==> config.mk <==
export PLATFORM = ihp-sg13g2
export DESIGN_NAME = if_stage
export DESIGN_NICKNAME = d
export VERILOG_FILES = /design/src/rtl/if_pkg.sv /design/src/rtl/if_redirect_sel.sv /design/src/rtl/if_stage.sv
export SDC_FILE = /design/constraint.sdc
export NUM_CORES = 1
export LEC_CHECK = 0
export BUFFER_PORTS_ARGS = -buffer_cell sg13g2_buf_2
export CORE_ASPECT_RATIO = 2
export CORE_UTILIZATION = 60
export DETAILED_ROUTE_END_ITERATION = 10
export HOLD_SLACK_MARGIN = 0.12
export PLACE_DENSITY_LB_ADDON = 0.25
export REMOVE_ABC_BUFFERS = 1
export SLEW_MARGIN = 25
export SYNTH_ARGS = -nofsm -noshare
export SYNTH_HDL_FRONTEND = slang
export SYNTH_SLANG_ARGS = --single-unit
==> constraint.sdc <==
create_clock -name clk -period 2.95 [get_ports clk]
set_input_delay 0.1475 -clock clk [delete_from_list [all_inputs] [get_ports clk]]
set_output_delay 0.1475 -clock clk [all_outputs]
set_load 0.02 [all_outputs]
==> src/rtl/if_pkg.sv <==
// -----------------------------------------------------------------------------
// if_pkg
// Shared definitions for the instruction-fetch stage:
//   - if_state_t   : fetch FSM state encoding
//   - NOP          : instruction word used for bubbles
//   - JIDX_MSB     : top bit of the j/jal jump index field
//   - OPC_MSB/LSB  : opcode field position
//   - jump_target(): j/jal target from IF/ID PC+4 and the jump index
// -----------------------------------------------------------------------------
package if_pkg;

    typedef enum logic [1:0] {
        ST_BOOT       = 2'd0,
        ST_FETCH      = 2'd1,
        ST_HOLD       = 2'd2,
        ST_REDIR_WAIT = 2'd3
    } if_state_t;

    localparam logic [31:0] NOP      = 32'h0000_0000;
    localparam int          JIDX_MSB = 25;
    localparam int          OPC_MSB  = 31;
    localparam int          OPC_LSB  = 26;

    // j/jal keep the 256 MB region of the delay-slot PC.
    function automatic logic [31:0] jump_target(input logic [31:0]       pc4,
                                                input logic [JIDX_MSB:0] jidx);
        return {pc4[31:28], jidx, 2'b00};
    endfunction

endpackage

==> src/rtl/if_redirect_sel.sv <==
// -----------------------------------------------------------------------------
// if_redirect_sel
// Combinational redirect selection for the fetch stage.
// Ports:
//   stall          in   hazard stall; ID controls are stale while high
//   PCSrc          in   taken branch in ID
//   Jump           in   j/jal in ID
//   JumpR          in   jr/jalr in ID
//   branch_target  in   branch target from ID
//   jr_target      in   forwarded rs value
//   jump_index     in   IF/ID instruction [25:0]
//   ifid_pc4       in   IF/ID PC+4
//   redirect_valid out  a redirect is requested this cycle
//   target         out  selected redirect address (JumpR > Jump > PCSrc)
// -----------------------------------------------------------------------------
module if_redirect_sel
    import if_pkg::*;
(
    input  logic              stall,
    input  logic              PCSrc,
    input  logic              Jump,
    input  logic              JumpR,
    input  logic [31:0]       branch_target,
    input  logic [31:0]       jr_target,
    input  logic [JIDX_MSB:0] jump_index,
    input  logic [31:0]       ifid_pc4,
    output logic              redirect_valid,
    output logic [31:0]       target
);

    always_comb begin
        redirect_valid = !stall && (JumpR || Jump || PCSrc);
        target         = branch_target;
        if (JumpR) begin
            target = jr_target;
        end else if (Jump) begin
            target = jump_target(ifid_pc4, jump_index);
        end
    end

endmodule

==> src/rtl/if_stage.sv <==
// -----------------------------------------------------------------------------
// if_stage
// Instruction-fetch stage: PC, I-cache request handshake, IF/ID register.
// Ports:
//   clk, rst_n              clock (rising edge), async active-low reset
//   stall                   freeze PC and IF/ID (hazard unit / D-cache)
//   PCSrc, branch_target    taken branch and its target from ID
//   Jump                    j/jal in ID (target built from IF/ID)
//   JumpR, jr_target        jr/jalr in ID and forwarded rs
//   IF_Flush                squash the instruction being fetched
//   ic_read, ic_addr        I-cache request and word-aligned byte address
//   ic_stall, ic_rdata      I-cache busy and returned instruction
//   pc                      current fetch PC
//   IFID_inst/pc4/valid     IF/ID pipeline register (valid=0 is a bubble)
// -----------------------------------------------------------------------------
module if_stage
    import if_pkg::*;
#(
    parameter logic [31:0] RESET_PC = 32'h0000_0000
)(
    input  logic        clk,
    input  logic        rst_n,
    input  logic        stall,
    input  logic        PCSrc,
    input  logic [31:0] branch_target,
    input  logic        Jump,
    input  logic        JumpR,
    input  logic [31:0] jr_target,
    input  logic        IF_Flush,
    output logic        ic_read,
    output logic [31:0] ic_addr,
    input  logic        ic_stall,
    input  logic [31:0] ic_rdata,
    output logic [31:0] pc,
    output logic [31:0] IFID_inst,
    output logic [31:0] IFID_pc4,
    output logic        IFID_valid
);

    if_state_t   state_reg;
    logic [31:0] pc_reg;
    logic        ic_read_reg;
    logic [31:0] ifid_inst_reg;
    logic [31:0] ifid_pc4_reg;
    logic        ifid_valid_reg;
    logic [31:0] hold_inst_reg;
    logic [31:0] hold_pc4_reg;
    logic [31:0] redir_pc_reg;

    logic        redirect_valid;
    logic [31:0] redirect_target;
    logic [31:0] pc_plus4;
    logic        flush;

    assign pc_plus4 = pc_reg + 32'd4;
    // ID controls are only meaningful when the pipeline is not stalled.
    assign flush    = IF_Flush && !stall;

    if_redirect_sel u_redirect_sel (
        .stall          (stall),
        .PCSrc          (PCSrc),
        .Jump           (Jump),
        .JumpR          (JumpR),
        .branch_target  (branch_target),
        .jr_target      (jr_target),
        .jump_index     (ifid_inst_reg[JIDX_MSB:0]),
        .ifid_pc4       (ifid_pc4_reg),
        .redirect_valid (redirect_valid),
        .target         (redirect_target)
    );

    // A bubble clears instruction and valid; IFID_pc4 is left as is since
    // nothing downstream uses it when valid=0.
    always_ff @(posedge clk or negedge rst_n) begin
        if (!rst_n) begin
            state_reg      <= ST_BOOT;
            pc_reg         <= RESET_PC;
            ic_read_reg    <= 1'b0;
            ifid_inst_reg  <= NOP;
            ifid_pc4_reg   <= 32'h0;
            ifid_valid_reg <= 1'b0;
            hold_inst_reg  <= NOP;
            hold_pc4_reg   <= 32'h0;
            redir_pc_reg   <= RESET_PC;
        end else begin
            case (state_reg)
                ST_BOOT: begin
                    state_reg   <= ST_FETCH;
                    ic_read_reg <= 1'b1;
                end

                ST_FETCH: begin
                    if (redirect_valid) begin
                        ifid_inst_reg  <= NOP;
                        ifid_valid_reg <= 1'b0;
                        if (!ic_stall) begin
                            pc_reg <= redirect_target;
                        end else begin
                            // Request in flight cannot be aborted: keep ic_addr
                            // stable and remember where to go afterwards.
                            redir_pc_reg <= redirect_target;
                            state_reg    <= ST_REDIR_WAIT;
                        end
                    end else if (stall) begin
                        if (!ic_stall) begin
                            // Data arrives while ID cannot take it: park it.
                            hold_inst_reg <= ic_rdata;
                            hold_pc4_reg  <= pc_plus4;
                            pc_reg        <= pc_plus4;
                            state_reg     <= ST_HOLD;
                            ic_read_reg   <= 1'b0;
                        end
                    end else if (!ic_stall) begin
                        pc_reg <= pc_plus4;
                        if (flush) begin
                            ifid_inst_reg  <= NOP;
                            ifid_valid_reg <= 1'b0;
                        end else begin
                            ifid_inst_reg  <= ic_rdata;
                            ifid_pc4_reg   <= pc_plus4;
                            ifid_valid_reg <= 1'b1;
                        end
                    end else begin
                        ifid_inst_reg  <= NOP;
                        ifid_valid_reg <= 1'b0;
                    end
                end

                ST_HOLD: begin
                    if (!stall) begin
                        state_reg   <= ST_FETCH;
                        ic_read_reg <= 1'b1;
                        if (redirect_valid) begin
                            pc_reg         <= redirect_target;
                            ifid_inst_reg  <= NOP;
                            ifid_valid_reg <= 1'b0;
                        end else if (flush) begin
                            ifid_inst_reg  <= NOP;
                            ifid_valid_reg <= 1'b0;
                        end else begin
                            ifid_inst_reg  <= hold_inst_reg;
                            ifid_pc4_reg   <= hold_pc4_reg;
                            ifid_valid_reg <= 1'b1;
                        end
                    end
                end

                ST_REDIR_WAIT: begin
                    if (!stall) begin
                        ifid_inst_reg  <= NOP;
                        ifid_valid_reg <= 1'b0;
                    end
                    if (!ic_stall) begin
                        // Stale data is dropped; a redirect arriving in this
                        // very cycle is the most recent and wins.
                        pc_reg    <= redirect_valid ? redirect_target : redir_pc_reg;
                        state_reg <= ST_FETCH;
                    end else if (redirect_valid) begin
                        redir_pc_reg <= redirect_target;
                    end
                end

                default: begin
                    state_reg   <= ST_BOOT;
                    ic_read_reg <= 1'b0;
                end
            endcase
        end
    end

    assign ic_read    = ic_read_reg;
    assign ic_addr    = pc_reg;
    assign pc         = pc_reg;
    assign IFID_inst  = ifid_inst_reg;
    assign IFID_pc4   = ifid_pc4_reg;
    assign IFID_valid = ifid_valid_reg;

endmodule

==> key figures, run 1 <==
Power and ir drop
  • LEAKAGE: 655 nW
  • Pint: 7.14 mW
  • VDD IR max: 8450 uV
  • Net Sw Frac: 0.241
  • PwrDens: 407 nW/um^2
  • Clk pwr share: 0.258
  • Switch Pwr: 2.27 mW
  • Register share of total power: 0.541
  • Power consumption: 9.41 mW
  • Combinational power share: 0.200

Synth
  • YS warnings: 1
  • Cells after Synth: 1,051
  • Mapped Area: 18,500 sq um
  • Synthesized flop and latch total: 196
  • Syn avg cell area: 17.6 sq um
  • Register area share after synthesis: 0.519
  • Unique masters post-synth: 34

Clock tree
  • CTS sink count: 196
  • CTS tree: built
  • CTS resizes: 0
  • H-tree levels: 5
  • Register clock-pin slew on the reported worst setup and hold paths: 0.03 ns
  • Worst skew pair latency: 0.37 ns
  • Clk buf depth: 3
  • Total CTS buffers: 49
  • Root Buffer: buf_8

Worst setup path
  • Worst setup SP type: flip-flop
  • WP data arrival: 2.06 ns
  • Required @ worst endpoint: 3.20 ns
  • WS Path Type: reg2reg
  • Crit end category: flip-flop
  • Maximum fanout along the worst path: 8

Timing
  • Clk_skew: 0.00867 ns
  • Max-fanout violation count: 1
  • Max Transition Viols Final: 0
  • Period utilization: 0.614
  • Endpoints failing setup: 0
  • Worst-margin pin slew: 0.536 ns
  • Setup_tns: 0 ns
  • Relative slew slack: 0.786
  • F_max: 552 MHz
  • Unrepaired setup endpoints after global routing: false
  • Final min period: 1.81 ns
  • Final worst-path setup slack: 1.14 ns
  • Final Hold Fails: 0

Floorplanning
  • Chip height: 283 um
  • # IOs: 234
  • Tap cells: 0
  • DIE AREA: 45,100 sq um
  • Rows: 65
  • Horiz. Die Dim: 159 um
  • Initial Utilization: 0.608
  • Core Footprint: 30,400 sq um

Cells and area
  • Most frequent cells in the layout: 233 x buf_2, 196 x dfrbpq_1, 161 x o21ai_1
  • Ant diodes: 0
  • Ratio of cells with drive above 1 in the final layout: 0.207
  • Multi-input gate area: 7600 sq um
  • Final nets: 1,518
  • FILL cells: 1,210
  • Register Area: 9600 sq um
  • Commonest non-fill, non-tap cell in the layout: buf_2
  • Area Overhead vs Synth: 25.1%

Detailed routing
  • Via density: 6.52
  • Routed Antenna Nets: 0
  • Metal3 WL post-DR: 19,000 um
  • Metal2 WL: 21,600 um
  • Final wirelength: 42,700 um
  • DR DRC count: 0
  • Metal4 routed WL: 2110 um
  • DR iter-0 viols: 571
  • Vias: 9,238
  • DR WL/cell: 30.1 um
  • DRT Pass-1 Iters: 5

Placement
  • Post-detail-place hpwl: 31,800 um
  • RePlAce Congestion: 0.561
  • Place WS: 1.14 ns
  • Port Buffers: 233

Global route
  • Initial antenna violation count: 0
  • Largest net degree at the start of global routing: 17
  • First-pass GRT wire length: 65,400 um
  • GRT Overall Usage: 0.125
  • Grt ovf: 0
  • Vias in the first global route: 9,212

Status
  • Failing checks: max-fanout violations
  • Outcome: finished, violations left

Hold path
  • Hold Path Class: in2reg

Run
  • # Max-Cap Violations: 0
## critical path, cell delays in order (launching register included)
cell and delay, ns:
dfrbpq_1 0.24, nor2b_1 0.34, a21oi_1 0.12, nor3_2 0.29
buf_1 0.22, buf_1 0.22, o21ai_1 0.10, a21oi_1 0.09
a21o_1 0.08
## Yosys cell counts (all sizes together)
cell type	count	area share
a21o	22	0.015
a21oi	72	0.035
a221oi	11	0.0086
a22oi	49	0.029
and2	6	0.0029
and3	9	0.0062
and4	10	0.0079
buf	131	0.064
dfrbpq	196	0.52
inv	18	0.0053
mux2	97	0.095
nand2	129	0.051
nand2b	18	0.0088
nand3	11	0.0054
nand3b	4	0.0027
nand4	11	0.0065
nor2	32	0.013
nor2b	3	0.0015
nor3	15	0.0085
nor4	8	0.0059
o21ai	161	0.079
or2	4	0.0020
or3	2	0.0014
or4	3	0.0024
xnor2	21	0.016
xor2	8	0.0063
## area by class of cell
| type | count | share of cell area |
|---|---|---|
| Multi-Input combinational cell | 706 | 0.329 |
| Inverter | 18 | 0.00424 |
| Clock buffer | 49 | 0.0650 |
| Timing Repair Buffer | 443 | 0.186 |
| Sequential cell | 196 | 0.415 |
| Clock inverter | 4 | 0.000942 |
## power groups by stage
stage | clock, mW | combinational [mW] | sequential [mW]
after detailed placement | 0 | 1.80 | 5.11
after global placement | 0 | 1.76 | 5.09
after CTS | 2.44 | 1.88 | 5.09
after global routing | 2.55 | 2.05 | 5.16
after floorplan | 0 | 0.793 | 5.30
final | 2.43 | 1.88 | 5.09
## path summary, 6_finish.rpt
check,slack (ns),depth (start not counted),from,to
max,1.14,8,state_reg[1]$_DFFE_PN0P_,IFID_pc4[19]$_DFFE_PN0P_
min,0.13,5,branch_target[3],redir_pc_reg[3]$_DFFE_PN0P_
max reg2reg,1.14,8,state_reg[1]$_DFFE_PN0P_,IFID_pc4[19]$_DFFE_PN0P_
min reg2reg,0.28,2,hold_pc4_reg[17]$_DFFE_PN0P_,hold_pc4_reg[17]$_DFFE_PN0P_
max in group asynchronous,1.53,6,rst_n,IFID_pc4[4]$_DFFE_PN0P_
min in group asynchronous,0.43,2,rst_n,redir_pc_reg[13]$_DFFE_PN0P_
## layer usage
metal	global-route usage	vias to the layer above	part of all wire
Metal5	0	-	0.00038
Metal3	0.190	296	0.44
Metal1	-	4574	-
Metal2	0.322	4366	0.51
Metal4	0.00339	2	0.049
## logic make-up after synthesis
family / count (synthesis) / share of synthesized area
flops: 196 / 0.519
simple gates: 265 / 0.126
xor+xnor: 29 / 0.0228
compound gates: 315 / 0.167
buf+inv: 149 / 0.0697
mux: 97 / 0.0952
## stage by stage
stage | util | cell area [sq um] | hold WS (ns) | std cells
6_report | 0.760 | 23100 | 0.135 | 1416
3_3_place_gp | 0.671 | 20400 | 0.271 | 1291
4_1_cts | 0.760 | 23100 | 0.126 | 1416
3_5_place_dp | 0.671 | 20400 | 0.275 | 1291
2_1_floorplan | - | 17300 | 0.222 | 920
5_1_grt | 0.760 | 23100 | 0.138 | 1416
## timing repair
action	4_1_cts	5_1_grt
hold buffers	72	0
endpoints found under the hold margin	101	0
setup buffers	0	0
(Power assumes the default switching activity.)
==> run 2: changes to the inputs <==
--- a/config.mk
+++ b/config.mk
@@ -7,7 +7,7 @@
 export LEC_CHECK = 0
 export BUFFER_PORTS_ARGS = -buffer_cell sg13g2_buf_2
 export CORE_ASPECT_RATIO = 2
-export CORE_UTILIZATION = 60
+export CORE_UTILIZATION = 50
 export DETAILED_ROUTE_END_ITERATION = 10
 export HOLD_SLACK_MARGIN = 0.12
 export PLACE_DENSITY_LB_ADDON = 0.25
==> constraint.sdc (replaced) <==
create_clock -name clk -period 1.6 [get_ports clk]
set_input_delay 0.08 -clock clk [delete_from_list [all_inputs] [get_ports clk]]
set_output_delay 0.08 -clock clk [all_outputs]
set_load 0.02 [all_outputs]
==> key figures, run 2 (same netlist as run 1, synthesis figures left out) <==
Status
  • Outcome: finished, violations left
  • Failing checks: max-fanout violations

Detailed routing
  • Via density: 6.28 (-3.7%)
  • DR iter-0 viols: 652 (+14%)
  • DRT Pass-1 Iters: 5 (unchanged)
  • Metal4 routed WL: 2050 um (-3.0%)
  • DR DRC count: 0 (unchanged)
  • Routed Antenna Nets: 0 (unchanged)
  • DR WL/cell: 28.9 um (-4.0%)
  • Final wirelength: 43,300 um (+1.5%)
  • Vias: 9,407 (+1.8%)
  • Metal3 WL post-DR: 18,800 um (-1.0%)
  • Metal2 WL: 22,500 um (+4.1%)

Floorplanning
  • Tap cells: 0 (unchanged)
  • Initial Utilization: 0.509 (-0.0987)
  • Chip height: 307 um (+8.4%)
  • Core Footprint: 36,300 sq um (+19%)
  • Horiz. Die Dim: 171 um (+7.4%)
  • DIE AREA: 52,500 sq um (+16%)
  • # IOs: 234 (unchanged)
  • Rows: 71 (+9.2%)

Placement
  • Place WS: 0.0587 ns (-1.08 ns)
  • Post-detail-place hpwl: 33,600 um (+5.7%)
  • RePlAce Congestion: 0.560 (-0.20%)
  • Port Buffers: 233 (unchanged)
  • Placed cell count: 1,347 (+4.3%)
  • Area after DPL: 21,000 sq um (+2.8%)

Cells and area
  • Ant diodes: 0 (unchanged)
  • Ratio of cells with drive above 1 in the final layout: 0.219 (+0.0122)
  • Final nets: 1,599 (+5.3%)
  • Commonest non-fill, non-tap cell in the layout: buf_2
  • Most frequent cells in the layout: 256 x buf_2, 196 x dfrbpq_1, 165 x buf_1
  • Non-filler cells, final: 1,497 (+5.7%)
  • Post-route cell area: 24,100 sq um (+4.2%)
  • Area Overhead vs Synth: 30.3%

Worst setup path
  • CP max stage delay: 0.21 ns (-0.13 ns)
  • Crit end category: flip-flop
  • Maximum fanout along the worst path: 7 (-1)
  • Worst path cell trace: buf_1, nand4_1, nor4_1, buf_1, and4_1, buf_1, nand2_1, o21ai_1, a22oi_1
  • Worst path slowest cell: and4_1
  • Required @ worst endpoint: 1.85 ns (-1.35 ns)
  • WP data arrival: 1.74 ns (-0.32 ns)
  • Worst setup SP type: flip-flop
  • Most used cell, CP: buf_1
  • WS Path Type: reg2reg

Clock tree
  • CTS sink count: 196 (unchanged)
  • Root Buffer: buf_8
  • H-tree levels: 5 (unchanged)
  • Register clock-pin slew on the reported worst setup and hold paths: 0.03 ns (about the same)
  • Worst skew pair latency: 0.38 ns (about the same)
  • CTS tree: built
  • Clk buf depth: 3 (unchanged)
  • Total CTS buffers: 49 (unchanged)

Timing
  • Final Hold Fails: 0 (unchanged)
  • Clk_skew: 0.00672 ns (-0.00195 ns)
  • Final min period: 1.50 ns (-0.313 ns)
  • Period utilization: 0.935 (+0.322)
  • Max-fanout violation count: 1 (unchanged)
  • Endpoints failing setup: 0 (unchanged)
  • Final worst-path setup slack: 0.103 ns (-1.04 ns)
  • F_max: 668 MHz (+21%)
  • Relative slew slack: 0.817 (+0.0305)
  • WHS: 0.139 ns (+0.00419 ns)
  • Max Transition Viols Final: 0 (unchanged)
  • Worst-margin pin slew: 0.460 ns (-0.0764 ns)

Power and ir drop
  • Power consumption: 17.5 mW (+86%)
  • VDD IR max: 8140 uV (-3.7%)
  • PwrDens: 726 nW/um^2 (+79%)
  • LEAKAGE: 957 nW (+46%)

Hold path
  • Hold Path Class: in2reg

Global route
  • Initial antenna violation count: 0 (unchanged)
  • Vias in the first global route: 9,542 (+3.6%)
  • GRT Overall Usage: 0.111 (-0.0143)
  • First-pass GRT wire length: 66,200 um (+1.3%)
  • Largest net degree at the start of global routing: 17 (unchanged)
  • Grt ovf: 0 (unchanged)

Run
  • # Max-Cap Violations: 0 (unchanged)
==> run 2: repair_timing <==
item / in CTS / in global routing
setup buffers: 0 / 5
hold endpoints to repair: 124 / 0
resized for setup: 0 / 4
endpoints found under the setup margin: 0 / 18
hold buffers: 92 / 0
==> run 2: final cells by class <==
class / instances / area, sq um
fillers: 1750 / 12200
inverters: 18 / 98.0
flip-flops and latches: 196 / 9600
repair buffers: 524 / 5250
clock inverters: 4 / 21.8
multi-input cells: 706 / 7620
clock buffers: 49 / 1500
==> run 2: critical path, delay by kind of cell (launching register included) <==
kind / cells / cell delay, ns
AO/OA/AOI/OAI: 2 / 0.14
flip-flops: 1 / 0.18
buffers and inverters: 3 / 0.43
AND/OR/NAND/NOR: 4 / 0.62
==> run 2: final timing paths <==
check	slack [ns]	to	start	cells past startpoint
setup / recovery	0.10	ic_addr[30]$_DFFE_PN0P_	ic_addr[15]$_DFFE_PN0P_	9
hold / removal	0.14	redir_pc_reg[24]$_DFFE_PN0P_	branch_target[24]	4
setup reg to reg	0.10	ic_addr[30]$_DFFE_PN0P_	ic_addr[15]$_DFFE_PN0P_	9
hold reg to reg	0.28	IFID_pc4[0]$_DFFE_PN0P_	IFID_pc4[0]$_DFFE_PN0P_	2
max in group asynchronous	0.72	IFID_pc4[23]$_DFFE_PN0P_	rst_n	4
min in group asynchronous	0.44	hold_pc4_reg[4]$_DFFE_PN0P_	rst_n	3
==> run 2: where the power goes <==
part | switching, mW | internal, mW
Sequential | 0.631 | 8.67
Clock | 1.51 | 2.98
Combinational | 2.06 | 1.66
==> run 2: metrics by stage <==
| stage | TNS (ns) | util |
|---|---|---|
| 2_1_floorplan | -145.77 | - |
| 3_3_place_gp | 0 | 0.578 |
| 3_5_place_dp | 0 | 0.578 |
| 4_1_cts | 0 | 0.661 |
| 5_1_grt | -0.00257 | 0.663 |
| 6_report | 0 | 0.663 |
==> run 2: metal layers <==
layer,part of all wire,GRT usage,vias to the layer above
Metal5,0.000092,0,-
Metal4,0.047,0.00532,2
Metal3,0.43,0.168,287
Metal2,0.52,0.281,4384
Metal1,-,-,4734
==> run 3: changes to the inputs <==
--- a/config.mk
+++ b/config.mk
@@ -7,6 +7,7 @@
 export LEC_CHECK = 0
 export BUFFER_PORTS_ARGS = -buffer_cell sg13g2_buf_2
 export CORE_ASPECT_RATIO = 2
+export CORE_MARGIN = 20
 export CORE_UTILIZATION = 50
 export DETAILED_ROUTE_END_ITERATION = 10
 export HOLD_SLACK_MARGIN = 0.12
==> key figures, run 3 (same netlist as run 1, synthesis figures left out) <==
Global route
  • Largest net degree at the start of global routing: 17 (unchanged)
  • Vias in the first global route: 9,399 (-1.5%)
  • Initial antenna violation count: 0 (unchanged)
  • Grt ovf: 0 (unchanged)
  • First-pass GRT wire length: 67,500 um (+1.9%)
  • GRT Overall Usage: 0.108 (-0.00236)

Power and ir drop
  • PwrDens: 728 nW/um^2 (+0.18%)
  • LEAKAGE: 952 nW (-0.56%)
  • Power consumption: 17.5 mW (+0.15%)
  • VDD IR max: 7840 uV (-3.7%)

Timing
  • Endpoints failing setup: 0 (unchanged)
  • Max-fanout violation count: 1 (unchanged)
  • Final min period: 1.48 ns (-0.0157 ns)
  • Unrepaired setup endpoints after global routing: false
  • Period utilization: 0.926 (-0.00982)
  • Clk_skew: 0.00703 ns (+0.000315 ns)
  • Worst-margin pin slew: 0.480 ns (+0.0205 ns)
  • Final Hold Fails: 0 (unchanged)
  • F_max: 675 MHz (+1.1%)
  • Final worst-path setup slack: 0.119 ns (+0.0157 ns)
  • WHS: 0.128 ns (-0.0107 ns)
  • Setup_tns: 0 ns (unchanged)
  • Relative slew slack: 0.809 (-0.00817)
  • Max Transition Viols Final: 0 (unchanged)

Clock tree
  • Total CTS buffers: 49 (unchanged)
  • Root Buffer: buf_8
  • Clk buf depth: 3 (unchanged)
  • H-tree levels: 5 (unchanged)
  • Register clock-pin slew on the reported worst setup and hold paths: 0.03 ns (about the same)
  • CTS tree: built
  • CTS sink count: 196 (unchanged)
  • Worst skew pair latency: 0.38 ns (about the same)

Detailed routing
  • Via density: 6.21 (-1.2%)
  • Routed Antenna Nets: 0 (unchanged)
  • Vias: 9,273 (-1.4%)
  • DR DRC count: 0 (unchanged)
  • Final wirelength: 44,600 um (+3.1%)
  • DR WL/cell: 29.9 um (+3.4%)
  • DRT Pass-1 Iters: 4 (-1)
  • DR iter-0 viols: 577 (-12%)

Cells and area
  • Post-route cell area: 24,100 sq um (about the same)
  • Non-filler cells, final: 1,493 (-0.27%)
  • Ratio of cells with drive above 1 in the final layout: 0.222 (+0.00327)
  • Final nets: 1,595 (-0.25%)
  • Final core occ: 0.663 (about the same)
  • Area Overhead vs Synth: 30.2% (about the same)
  • Ant diodes: 0 (unchanged)
  • Most frequent cells in the layout: 261 x buf_2, 196 x dfrbpq_1, 161 x o21ai_1
  • Commonest non-fill, non-tap cell in the layout: buf_2

Hold path
  • Hold Path Class: in2reg

Run
  • # Max-Cap Violations: 0 (unchanged)

Worst setup path
  • Worst path cell trace: nand4_1, buf_1, nor2_2, buf_2, buf_1, nand3_1, buf_1, a21oi_1, nand2b_1, o21ai_1
  • Largest delay contributor family on the critical path: buffers and inverters
  • Required @ worst endpoint: 1.86 ns (about the same)
  • Most used cell, CP: buf_1
  • WP data arrival: 1.74 ns (about the same)
  • Worst path slowest cell: dfrbpq_1
  • Worst Path Buf+Inv: 4 (+1)
  • WS Path Type: reg2reg
  • CP max stage delay: 0.22 ns (about the same)
  • Maximum fanout along the worst path: 7 (unchanged)
  • Worst setup SP type: flip-flop
  • Crit end category: flip-flop

Placement
  • Area after DPL: 20,900 sq um (-0.22%)
  • Placed cell count: 1,340 (-0.52%)
  • Post-detail-place hpwl: 34,500 um (+2.7%)
  • RePlAce Congestion: 0.569 (+1.6%)
  • Place WS: 0.0792 ns (+0.0205 ns)
  • Port Buffers: 233 (unchanged)

Floorplanning
  • Rows: 71 (unchanged)
  • Core Footprint: 36,300 sq um (unchanged)
  • Chip height: 312 um (+1.6%)
  • DIE AREA: 54,900 sq um (+4.6%)
  • Tap cells: 0 (unchanged)
  • # IOs: 234 (unchanged)
  • Horiz. Die Dim: 176 um (+2.9%)
  • Initial Utilization: 0.509 (unchanged)

Status
  • Failing checks: max-fanout violations
  • Outcome: finished, violations left
-- run 3: changes by cell type in the layout (fill, tap and decap cells not counted) --
cell	delta
buf_1	-12
buf_2	+5
buf_4	+1
buf_8	-1
dlygate4sd3_1	+3
nand2b_1	+1
nand2b_2	-1
-- run 3: path summary, 6_finish.rpt --
path / start / to / slack, ns / cells past startpoint
setup / recovery: ic_addr[4]$_DFFE_PN0P_ / ic_addr[15]$_DFFE_PN0P_ / 0.12 / 10
hold / removal: branch_target[30] / redir_pc_reg[30]$_DFFE_PN0P_ / 0.13 / 4
setup reg to reg: ic_addr[4]$_DFFE_PN0P_ / ic_addr[15]$_DFFE_PN0P_ / 0.12 / 10
hold reg to reg: IFID_pc4[0]$_DFFE_PN0P_ / IFID_pc4[0]$_DFFE_PN0P_ / 0.28 / 2
max in group asynchronous: rst_n / hold_pc4_reg[12]$_DFFE_PN0P_ / 1.00 / 4
min in group asynchronous: rst_n / ic_addr[16]$_DFFE_PN0P_ / 0.17 / 2
-- run 3: power breakdown --
| group | internal (mW) | switching [mW] | total [mW] |
|---|---|---|---|
| clock network | 2.98 | 1.51 | 4.48 |
| registers | 8.67 | 0.629 | 9.30 |
| logic | 1.66 | 2.08 | 3.74 |
-- run 3: timing repair --
action                                  CTS  global route
hold buffers                             95             0
gates resized for setup                   0             3
setup buffers                             0             5
endpoints found under the setup margin    0            12
hold endpoints to repair                120             0
-- run 3: area by class of cell --
type	instances	area, sq um
clock buffers	49	1500
clock inverters	4	21.8
fillers	1764	12200
inverters	18	98.0
multi-input cells	706	7610
flip-flops and latches	196	9600
repair buffers	520	5240
-- run 3: routing by layer --
metal   routed length, um  part of all wire  vias up  GRT usage
Metal2              24000              0.54     4328      0.285
Metal3              19000              0.43      231      0.161
Metal5                  0                 0        -          0
Metal1                  -                 -     4714          -
Metal4               1650             0.037        0    0.00196
-- run 3: tightest hold or removal path: stages --
cell and delay [ns]:
buf_2 0.06, mux2_1 0.09, o21ai_1 0.11, o21ai_1 0.11
